## src/rtl/shift_pkg.sv

```systemverilog
// Shared types for the multi-cycle shift unit: operation modes and FSM states.
// Optional carry output is controlled by SHIFT_CARRY_EN in the files that use this package.
package shift_pkg;

  typedef enum logic [1:0] {
    SLL = 2'b00,
    SRL = 2'b01,
    SRA = 2'b10,
    ROL = 2'b11
  } shift_mode_t;

  typedef enum logic [1:0] {
    IDLE = 2'b00,
    RUN  = 2'b01,
    DONE = 2'b10
  } shift_state_t;

  // Modes that move bits toward the MSB lose bit WIDTH-1 on each step.
  function automatic logic is_left(input shift_mode_t mode);
    return (mode == SLL) || (mode == ROL);
  endfunction

endpackage

```

## src/rtl/seq_shifter_if.sv

```systemverilog
// Start/Busy/Done handshake and operand bus between the controller and seq_shifter.
// carry_out is present only when SHIFT_CARRY_EN is defined.
interface seq_shifter_if
  import shift_pkg::*;
#(
  parameter int WIDTH = 8
);

  localparam int SHW = $clog2(WIDTH);

  logic             start;
  logic [WIDTH-1:0] source;
  shift_mode_t      mode;
  logic [SHW-1:0]   shamt;
  logic [WIDTH-1:0] result;
  logic             done;
  logic             busy;
`ifdef SHIFT_CARRY_EN
  logic             carry_out;
`endif

`ifdef SHIFT_CARRY_EN
  modport master (output start, source, mode, shamt,
                  input  result, done, busy, carry_out);
  modport slave  (input  start, source, mode, shamt,
                  output result, done, busy, carry_out);
`else
  modport master (output start, source, mode, shamt,
                  input  result, done, busy);
  modport slave  (input  start, source, mode, shamt,
                  output result, done, busy);
`endif

endinterface

```

## src/rtl/shift_step.sv

```systemverilog
// Combinational single-position shift of a WIDTH-bit word in one of four modes.
// The outgoing-bit output exists only when SHIFT_CARRY_EN is defined.
module shift_step
  import shift_pkg::*;
#(
  parameter int WIDTH = 8
) (
  input  logic [WIDTH-1:0] word,
  input  shift_mode_t      mode,
  output logic [WIDTH-1:0] next_word
`ifdef SHIFT_CARRY_EN
  ,
  output logic             out_bit
`endif
);

  always_comb begin
    // NOTE: assigning a default before the case keeps every path driven, so no latch is inferred.
    next_word = word;
    case (mode)
      SLL:     next_word = {word[WIDTH-2:0], 1'b0};
      SRL:     next_word = {1'b0, word[WIDTH-1:1]};
      SRA:     next_word = {word[WIDTH-1], word[WIDTH-1:1]};
      ROL:     next_word = {word[WIDTH-2:0], word[WIDTH-1]};
      default: next_word = word;
    endcase
  end

`ifdef SHIFT_CARRY_EN
  assign out_bit = is_left(mode) ? word[WIDTH-1] : word[0];
`endif

endmodule

```

## src/rtl/seq_shifter.sv

```systemverilog
// Multi-cycle shifter: one bit position per clock, Start/Busy/Done handshake.
// Define SHIFT_CARRY_EN to add the registered carry_out (last bit shifted out).
module seq_shifter
  import shift_pkg::*;
#(
  parameter int WIDTH = 8
) (
  input  logic          clk,
  input  logic          reset,
  seq_shifter_if.slave  bus
);

  localparam int SHW = $clog2(WIDTH);

  shift_state_t     state, state_nxt;
  logic [SHW-1:0]   count;
  logic [WIDTH-1:0] work;
  logic [WIDTH-1:0] result_q;
  shift_mode_t      mode_q;
  logic [WIDTH-1:0] step_word;
  logic             accept;
  logic             last_step;

  // A new request is taken from IDLE or straight out of DONE for back-to-back work.
  assign accept    = bus.start && (state == IDLE || state == DONE);
  assign last_step = (state == RUN) && (count == SHW'(1));

`ifdef SHIFT_CARRY_EN
  logic carry_q;
  logic step_bit;

  shift_step #(.WIDTH(WIDTH)) u_step (
    .word      (work),
    .mode      (mode_q),
    .next_word (step_word),
    .out_bit   (step_bit)
  );
`else
  shift_step #(.WIDTH(WIDTH)) u_step (
    .word      (work),
    .mode      (mode_q),
    .next_word (step_word)
  );
`endif

  always_ff @(posedge clk) begin
    if (reset) state <= IDLE;
    else       state <= state_nxt;
  end

  always_comb begin
    state_nxt = state;
    case (state)
      IDLE, DONE: begin
        if (bus.start) state_nxt = (bus.shamt == '0) ? DONE : RUN;
        else           state_nxt = IDLE;
      end
      RUN:     if (count == SHW'(1)) state_nxt = DONE;
      default: state_nxt = IDLE;
    endcase
  end

  always_ff @(posedge clk) begin
    // NOTE: non-blocking assignments make every flop sample pre-edge values regardless of statement order.
    if (reset) begin
      work     <= '0;
      count    <= '0;
      result_q <= '0;
      mode_q   <= SLL;
    end else if (accept) begin
      work   <= bus.source;
      count  <= bus.shamt;
      mode_q <= bus.mode;
      if (bus.shamt == '0) result_q <= bus.source;
    end else if (state == RUN) begin
      work  <= step_word;
      count <= count - SHW'(1);
      if (last_step) result_q <= step_word;
    end
  end

`ifdef SHIFT_CARRY_EN
  // Cleared on accept so a zero-length shift reports no carry.
  always_ff @(posedge clk) begin
    if (reset)              carry_q <= 1'b0;
    else if (accept)        carry_q <= 1'b0;
    else if (state == RUN)  carry_q <= step_bit;
  end

  assign bus.carry_out = carry_q;
`endif

  // Busy/Done decode the state register only, so nothing reaches them from the inputs combinationally.
  assign bus.result = result_q;
  assign bus.busy   = (state == RUN);
  assign bus.done   = (state == DONE);

endmodule

```

## src/flat_wrapper.sv

```systemverilog
// flat-port wrapper written by rule: the top's interface ports become plain ports
module seq_shifter_flat import shift_pkg::*;
#(
  parameter int WIDTH = 8
)
  (clk, reset, bus_start, bus_source, bus_mode, bus_shamt, bus_result, bus_done, bus_busy);
  seq_shifter_if #(.WIDTH(WIDTH)) bus_i ();
  input  logic clk;
  input  logic reset;
  input wire logic [$bits(bus_i.start)-1:0] bus_start;
  input wire logic [$bits(bus_i.source)-1:0] bus_source;
  input wire logic [$bits(bus_i.mode)-1:0] bus_mode;
  input wire logic [$bits(bus_i.shamt)-1:0] bus_shamt;
  output wire logic [$bits(bus_i.result)-1:0] bus_result;
  output wire logic [$bits(bus_i.done)-1:0] bus_done;
  output wire logic [$bits(bus_i.busy)-1:0] bus_busy;
  assign bus_i.start = bus_start;
  assign bus_i.source = bus_source;
  assign bus_i.mode = bus_mode;
  assign bus_i.shamt = bus_shamt;
  assign bus_result = bus_i.result;
  assign bus_done = bus_i.done;
  assign bus_busy = bus_i.busy;
  seq_shifter #(.WIDTH(WIDTH)) u_core (.clk(clk), .reset(reset), .bus(bus_i));
endmodule
```

## config.mk

```make
export PLATFORM = asap7
export DESIGN_NAME = seq_shifter_flat
export DESIGN_NICKNAME = d
export VERILOG_FILES = /design/src/rtl/shift_pkg.sv /design/src/rtl/seq_shifter_if.sv /design/src/rtl/shift_step.sv /design/src/rtl/seq_shifter.sv /design/src/flat_wrapper.sv
export SDC_FILE = /design/constraint.sdc
export NUM_CORES = 1
export LEC_CHECK = 0
export BUFFER_PORTS_ARGS = -buffer_cell BUFx2_ASAP7_75t_R
export CORE_MARGIN = 2.5
export CORE_UTILIZATION = 24
export CORNER = BC
export CTS_BUF_LIST = BUFx2_ASAP7_75t_R BUFx4_ASAP7_75t_R BUFx8_ASAP7_75t_R
export CTS_CLUSTER_SIZE = 14
export DETAILED_ROUTE_END_ITERATION = 16
export PLACE_DENSITY = 0.49
export SYNTH_ARGS = -nofsm -noshare
export SYNTH_HDL_FRONTEND = slang
export SYNTH_SLANG_ARGS = --single-unit
```

## constraint.sdc

```tcl
# times in ps, capacitances in fF
create_clock -name clk -period 180 [get_ports clk]
set_input_delay 9 -clock clk [delete_from_list [all_inputs] [get_ports clk]]
set_output_delay 9 -clock clk [all_outputs]
set_load 2 [all_outputs]
```

==> results of run 1 <==
per-stage QoR:
step                      setup TNS, ps  instances  area, µm²  total power, µW  hold slack, ps
after global routing                  0        242       22.6              499           0.892
after global placement                0        232       21.8              396            30.2
after floorplan                       0        144       18.2              366            14.2
after detailed placement         -0.970        232       21.8              395            30.6
after CTS                             0        242       22.6              484           0.799
final                                 0        242       22.6              483            1.74
synthesized netlist by cell type (all sizes together) (3+ instances only):
master / number
OAI22: 6
INV: 22
BUF: 7
AO221: 5
OR3: 11
OR2: 10
AO21: 4
OA21: 5
OA211: 3
NOR2: 8
NAND2: 6
OAI21: 6
AND2: 7
DFFHQN: 23
AND3: 8
AO32: 4
power groups by stage:
| stage | combinational [µW] | sequential (µW) | clock, µW |
|---|---|---|---|
| finish | 154 | 237 | 91.6 |
| global route | 163 | 239 | 97.4 |
| CTS | 155 | 237 | 92.6 |
| detailed placement | 151 | 244 | 0 |
| global placement | 151 | 244 | 0 |
| floorplan | 123 | 242 | 0 |
final timing paths:
kind                                to  slack (ps)  cells past startpoint
setup / recovery  u_core.bus.result[2]           7                      5
hold / removal         u_core.count[2]           2                      4
setup reg to reg  u_core.bus.result[2]           7                      5
hold reg to reg         u_core.work[3]          45                      2
timing repair:
item	in CTS	in global routing
hold buffers	6	0
endpoints found under the hold margin	10	0
resized for setup	0	2
setup endpoints to repair	0	7
sequential cells by signal, summed over array words and instances (netlist names):
| signal | cells |
|---|---|
| u_core.bus.result | 8 |
| u_core.count | 3 |
| u_core.mode_q | 2 |
| u_core.state | 2 |
| u_core.work | 8 |
worst max-delay path, stage by stage (launching register included):
cell,delay [ps]
DFFHQNx1,49
INVx1,17
OR4x1,32
AO21x1,26
BUFx3,24
OAI22x1,11
per-layer routing:
layer,up-vias,routed length (µm)
M1,568,-
M2,736,199
M3,53,177
M4,14,36
M5,0,16
M6,0,0
M7,-,0
final cells by class:
cell class	count	area (µm²)	area share, %
timing repair buffer	39	2.96	13.1
tap	62	1.81	7.99
sequential	23	6.72	29.7
multi-input combinational	92	9.83	43.4
inverter	22	1.02	4.51
clock buffer	4	0.292	1.29
cell families (layout without fill, tap and decap cells):
family / Yosys count / in the layout / share of synthesized area (%)
flip-flops: 23 / 23 / 36.9
AND/OR/NAND/NOR: 52 / 52 / 26.1
AO/OA/AOI/OAI: 38 / 38 / 25.9
XOR/XNOR: 2 / 2 / 1.77
buffers and inverters: 29 / 65 / 9.24
==> flow_summary.ini, run 1 <==
[status]
status = finished clean

[die]
ios = 26
die_h_um = 13.7
die_w_um = 13.7
dieArea_um2 = 188
core_area_um2 = 72.3
rows = 31
start_util_pct = 25.1

[place]
gp_congestion = 0.517
dp_slack_ps = -0.970
portBuffers = 25
hpwl_um = 342

[worst_setup_path]
cp-end-kind = flop
path_max_fanout = 6
critPathLaunchType = flop
crit_type = reg -> reg
reg2reg_from = u_core.state[1]
crit_required_ps = 205
setup.worst_path.start = u_core.state[1]
critPathArrivalTime_ps = 198

[logic_synthesis]
synth_top_area_share_pct = 36.9
yosysWarnings = 1
synth_cells = 144
yosysTopAreaCell = DFFHQNx1
synthArstFlopShare_pct = 0
yosys_most_used_dff = DFFHQNx1
syn_nets = 160
synth_area_um2 = 18.2
yosysUniqueCellTypes = 28
ys_seq_elements = 23
synthTopCellsByArea = DFFHQNx1, OR3x1, INVx1
syn_avg_cell_area_um2 = 0.126
ys_seq_area_share_pct = 36.9

[cells_and_area]
nNetsFinal = 197
diodes = 0
final_layout_size_suffix_gt1_share_pct = 42.2
final_common_cell = BUFx2
final_util_pct = 31.3
area_growth_pct = 24.7
fillers = 386
final_cell_mix = BUFx2, DFFHQNx1, INVx1

[cts]
cts_setup_buffers = 0
cts_inserted_buffers = 3
cts-root-buf = BUFx2
clockBufferDepth = 2
ctsHtreeMaxLevel = 1
cts_tree = done
clk_latency_ps = 37
clock-sinks = 23
cts.reportedPaths.clkPinSlew_ps = 30

[drt]
first_iter_violations = 54
vias = 1371
ant_nets = 0
drc_errors = 0
vias_per_cell = 5.67
first_pass_iters = 4
drt-total-wl_um = 430
wl_per_cell_um = 1.78

[job]
drv_cap = 0

[global_routing]
grt-busiest-layer = M2
grt_pass1_wl_um = 696
grt_use_total_pct = 2.81
m3_usage_pct = 4.85
grt_pass1_vias = 1356
grt_max_degree = 14
grt-ovfl-total = 0
m4_usage_pct = 1.69
grtUsagem2_pct = 6.48

[pwr]
switching_share_pct = 32.3
p_sw_uw = 156
comb_power_share_pct = 31.9
p_seq_share_pct = 49.1
leakage_uw = 0.0135
cell_internal_pwr_uw = 327
powerDensity_nw_per_um2 = 21300
ir_worst_vdd_mv = 3.92
clockPowerShare_pct = 19.0

[sta]
slew_viol_final = 0
worstMarginPinSlew_ps = 62.9
fin_skew_ps = 3.03
layout_setup_ws_ps = 6.61
period_needed_ps = 173
rsz0062_at_grt = no
finalSetupViolations = 0
fmax_mhz = 5770
hold_violations = 0
post-route-period-util_pct = 96.3
slew_headroom_pct = 80.4

[worst_hold_path]
hold_path.class = in -> reg
min-delay-start = bus_shamt[2]
(Power assumes the default switching activity.)
==> run 2: changes to the inputs <==
- SYNTH_HIERARCHICAL: default -> 1
- SYNTH_MINIMUM_KEEP_SIZE: default -> 0
==> run 2 against run 1 <==
Effect of this change:
- sequential share of layout area is 0.12 points lower
- maximum frequency up 3.8%
- via count rose by 1.6%
- core utilization shrank 1.5 points
- area after synthesis is 3.4% higher
- critical endpoint is now u_core/bus.result[4]
- largest cell class unchanged
==> flow_summary.ini, run 2 <==
[die]
dieArea_um2 = 192
ios = 26
start_util_pct = 24.7
die_w_um = 13.8
rows = 32
die_h_um = 13.8
core_area_um2 = 76.0

[cells_and_area]
final_cell_mix = BUFx2, INVx1, DFFHQNx1
final_util_pct = 29.8
fin_cells = 250
final_layout_size_suffix_gt1_share_pct = 47.3
nNetsFinal = 203
diodes = 0
final_common_cell = BUFx2
area_growth_pct = 20.8

[worst_setup_path]
timing.rr.end = u_core/bus.result[4]
crit_type = reg -> reg
critPathLaunchType = flop
path_max_fanout = 10
crit_required_ps = 209
reg2reg_depth = 4
cp-end-kind = flop
setup.worst_path.start = u_core/state[0]
r2r_slack_ps = 13
critPathArrivalTime_ps = 196
reg2reg_from = u_core/state[0]

[sta]
hold_violations = 0
fmax_mhz = 5990
period_needed_ps = 167
post-route-period-util_pct = 92.8
worstMarginPinSlew_ps = 90.3
fin_skew_ps = 2.79
tns_ps = 0
holdWs_ps = 5.08
slew_viol_final = 0
slew_headroom_pct = 71.8
rsz0062_at_grt = no
finalSetupViolations = 0

[pwr]
ir_worst_vdd_mv = 2.99
p_total_uw = 494
powerDensity_nw_per_um2 = 21800
leakage_uw = 0.0147

[logic_synthesis]
yosys_most_used_dff = DFFHQNx1
syn_avg_cell_area_um2 = 0.122
synth_cells = 154
synth_commonest_cells = INVx1, DFFHQNx1, OA211x2, AND3x1, AO21x1
yosysMostFrequentCell = INVx1
yosysWarnings = 34
yosysTopAreaCell = DFFHQNx1
synthTopCellsByArea = DFFHQNx1, OA211x2, AND3x1
yosysUniqueCellTypes = 25
synth_top_area_share_pct = 35.7
ys_seq_area_share_pct = 35.7
ys_seq_elements = 23
synth_area_um2 = 18.8
synthArstFlopShare_pct = 0
syn_nets = 170

[worst_hold_path]
whs_path_depth = 4
hold_path.class = in -> reg
hold_path_end = u_core/count[2]
min-delay-start = bus_shamt[2]

[cts]
cts-root-buf = BUFx2
clk_latency_ps = 36
clock-sinks = 23
cts.reportedPaths.clkPinSlew_ps = 29
cts_tree = done
cts_resized = 0
ctsHtreeMaxLevel = 1
clockBufferDepth = 2
cts_inserted_buffers = 3

[global_routing]
grt-ovfl-total = 0
grt_use_total_pct = 2.55
grt_pass1_vias = 1321
grt_max_degree = 23
grt_pass1_wl_um = 636

[job]
drv_cap = 0

[drt]
drt-total-wl_um = 407
first_iter_violations = 40
vias = 1393
dr_wl_m3_um = 160
wl_m2_um = 178
wl_m4_um = 37
wl_per_cell_um = 1.63
vias_per_cell = 5.57
drc_errors = 0
ant_nets = 0
first_pass_iters = 4

[place]
portBuffers = 25
hpwl_um = 329
gp_congestion = 0.518
placed_cells = 240

[status]
status = finished clean
## run 2: cell types whose count changed in the layout (fill, tap and decap cells not counted), sizes merged, moves of 6 or more
cell / delta
OAI22: -6
NOR2: -6
OAI21: -6
OA211: +16
OR2: -8
AO21: +15
## run 2: worst max-delay path by stage
stage	end	slack (ps)	cells after the start
after floorplan	u_core/bus.result[5]	21	6
after global placement	u_core/work[4]	10	6
after detailed placement	u_core/bus.result[6]	10	6
after CTS	u_core/bus.result[6]	14	6
after global routing	u_core/bus.result[6]	7	4
final	u_core/bus.result[4]	13	4
## run 2: critical path, cell delays in order, from the launching register on
cell	delay [ps]
DFFHQNx1	56
NAND2x2	28
NOR2x2	23
NOR2x1	24
OA211x2	26
## run 2: area by class of cell
type / instances / area [µm²]
Fill cell: 376 / 53.4
Multi-Input combinational cell: 99 / 10.1
Sequential cell: 23 / 6.71
Timing Repair Buffer: 35 / 2.61
Tap cell: 64 / 1.87
Inverter: 25 / 1.11
Clock buffer: 3 / 0.219
Clock inverter: 1 / 0.0583
## run 2: repair_timing
action / 4_1_cts / 5_1_grt
setup buffers: 0 / 0
hold buffers: 5 / 1
hold endpoints to repair: 4 / 1
## run 2: cell families after synthesis
logic type	after synthesis	share of synthesized area [%]
AOI/OAI and AO/OA	44	24.8
xor gates and xnor gates	4	3.50
buffers and inverters	32	10.4
DFF	23	35.7
and+or+nand+nor	51	25.6
## run 2: metal layers
layer  GRT usage (%)  part of all wire (%)
M5              1.62                   7.4
M6                 0                     0
M4              1.19                   9.1
M7                 0                     0
M3              4.10                    39
M2              5.70                    44
## run 2: metrics by stage
| stage | area [µm²] | worst slack, ps |
|---|---|---|
| after floorplan | 18.8 | 20.6 |
| after global placement | 22.0 | 10.2 |
| after detailed placement | 22.0 | 10.3 |
| after CTS | 22.6 | 13.6 |
| after global routing | 22.7 | 6.93 |
| final | 22.7 | 13.0 |
## run 2: report_power, final
part / internal, µW / switching, µW / total, µW / leakage (µW)
clock: 24.8 / 62.3 / 87.1 / 0.000163
sequential: 221 / 14.1 / 236 / 0.00373
combinational: 92.3 / 78.7 / 171 / 0.0108
total: 338 / 155 / 494 / 0.0147
==> run 3: changes to the inputs <==
- PLACE_DENSITY: 0.49 -> 0.5
- clock period: 180 -> 140 ps (I/O delays scaled with it)
==> run 3 against run 2 <==
Effect of this change:
- the flow now finishes with violations (setup timing)
- sequential cell count unchanged
- highest routed layer unchanged
- count of clock-buffer cells in the layout unchanged
- wire length up 11%
- die area unchanged
- critical endpoint is now u_core/work[7]
- global-route usage up 0.24 points
- sequential power up 28%
- maximum frequency up 9.1%
- cell count up 7.2%
==> flow_summary.ini, run 3 (same netlist as run 2, synthesis figures left out) <==
[cts]
cts_inserted_buffers = 3
clock-sinks = 23
ctsHtreeMaxLevel = 1
clk_latency_ps = 37
cts.reportedPaths.clkPinSlew_ps = 33
cts-root-buf = BUFx2
cts_tree = done
clockBufferDepth = 2

[worst_setup_path]
cp-end-kind = flop
path_max_fanout = 5
r2r_slack_ps = -13
crit_required_ps = 169
crit_type = reg -> reg
critPathLaunchType = flop
cp_cell_sequence = INVx2 -> BUFx3 -> INVx2 -> AND3x1 -> AO21x1 -> AO21x1 -> OA211x2
reg2reg_from = u_core/mode_q[0]
cp_slowest_cell = DFFHQNx1
critPathArrivalTime_ps = 182
crit_end = u_core/work[7]
setup.worst_path.start = u_core/mode_q[0]
timing.rr.end = u_core/work[7]
reg2reg_depth = 7
cpPeakStageDelay_ps = 44

[place]
hpwl_um = 343
dp_slack_ps = -18.2
placed_area_um2 = 23.2
portBuffers = 25
gp_congestion = 0.514

[die]
die_w_um = 13.8
rows = 32
dieArea_um2 = 192
core_area_um2 = 76.0
start_util_pct = 24.7
die_h_um = 13.8
ios = 26

[drt]
first_pass_iters = 2
ant_nets = 0
drc_errors = 0
first_iter_violations = 47
drt-total-wl_um = 452
vias = 1478
vias_per_cell = 5.51
wl_per_cell_um = 1.69

[sta]
finalSetupViolations = 23
slew_viol_final = 0
holdWs_ps = 1.91
worstMarginPinSlew_ps = 41.3
fin_skew_ps = 3.27
layout_setup_ws_ps = -13.0
post-route-period-util_pct = 109
fmax_mhz = 6530
slew_headroom_pct = 87.1
period_needed_ps = 153
hold_violations = 0
rsz0062_at_grt = yes

[cells_and_area]
nNetsFinal = 221
final_common_cell = BUFx2
fin_area_um2 = 24.8
area_growth_pct = 32.3
diodes = 0
final_layout_size_suffix_gt1_share_pct = 54.4
final_cell_mix = BUFx2, DFFHQNx1, INVx1

[pwr]
cell_internal_pwr_uw = 469
p_seq_share_pct = 44.2
leakage_uw = 0.0169
p_total_uw = 684
clockPowerShare_pct = 17.5
ir_worst_vdd_mv = 4.92
comb_power_share_pct = 38.3
p_sw_uw = 215
switching_share_pct = 31.4
powerDensity_nw_per_um2 = 27500

[global_routing]
grt_pass1_wl_um = 693
grt_max_degree = 20
grt_use_total_pct = 2.79
grt-ovfl-total = 0
m4_usage_pct = 1.00
m3_usage_pct = 5.00
grtUsagem2_pct = 6.22
grt-busiest-layer = M2
grt_pass1_vias = 1350

[status]
violations = setup timing
status = finished with violations

[job]
drv_cap = 0

[worst_hold_path]
hold_path.class = in -> reg
whs_path_depth = 4
[run 3: cell types whose count changed in the layout (fill, tap and decap cells not counted), moves of 2 or more]
| cell | before | now |
|---|---|---|
| BUFx3 | 4 | 13 |
| INVx2 | 2 | 4 |
| INVx1 | 24 | 21 |
| BUFx6f | 0 | 6 |
[run 3: power by group through the flow]
stage | Sequential (µW) | Clock, µW | Combinational [µW]
CTS | 302 | 121 | 256
global route | 304 | 126 | 275
floorplan | 312 | 0 | 191
global placement | 312 | 0 | 239
finish | 302 | 120 | 262
detailed placement | 311 | 0 | 239
[run 3: layout make-up]
type / instances / area [µm²]
flip-flops and latches: 23 / 6.72
multi-input cells: 100 / 10.3
repair buffers: 52 / 4.46
fillers: 376 / 51.2
clock buffers: 3 / 0.219
clock inverters: 1 / 0.0875
inverters: 25 / 1.15
well taps: 64 / 1.87
[run 3: metrics by stage]
stage	instances	setup TNS [ps]	util (%)
floorplan	154	-186	-
CTS	265	-225	32.2
global route	268	-341	32.6
global placement	252	-279	30.5
detailed placement	252	-302	30.5
finish	268	-218	32.6
[run 3: critical path: cells and delay by family (launching register included)]
kind                   cells  cell delay, ps
and+or+nand+nor            1              17
buffers and inverters      3              36
AOI/OAI and AO/OA          3              46
DFF                        1              44
[run 3: worst min-delay path by stage]
stage                 startpoint               to
floorplan                  reset  u_core/state[0]
global placement           reset  u_core/state[0]
detailed placement         reset  u_core/state[0]
CTS                 bus_shamt[2]  u_core/count[2]
global route        bus_shamt[2]  u_core/count[2]
finish              bus_shamt[2]  u_core/count[2]
[run 3: timing repair]
item | 4_1_cts | 5_1_grt
endpoints found under the setup margin | 22 | 24
endpoints found under the hold margin | 4 | 0
setup buffers | 1 | 2
hold buffers | 7 | 0
cloned | 1 | 1
gates resized for setup | 8 | 3
pin swaps | 7 | 6
[run 3: per-layer routing]
| metal | part of all wire, % | vias to the layer above | routed length (µm) |
|---|---|---|---|
| M1 | - | 623 | - |
| M2 | 42 | 768 | 191 |
| M3 | 44 | 70 | 198 |
| M4 | 8.2 | 17 | 37 |
| M5 | 5.5 | 0 | 25 |
| M6 | 0 | 0 | 0 |
| M7 | 0 | - | 0 |
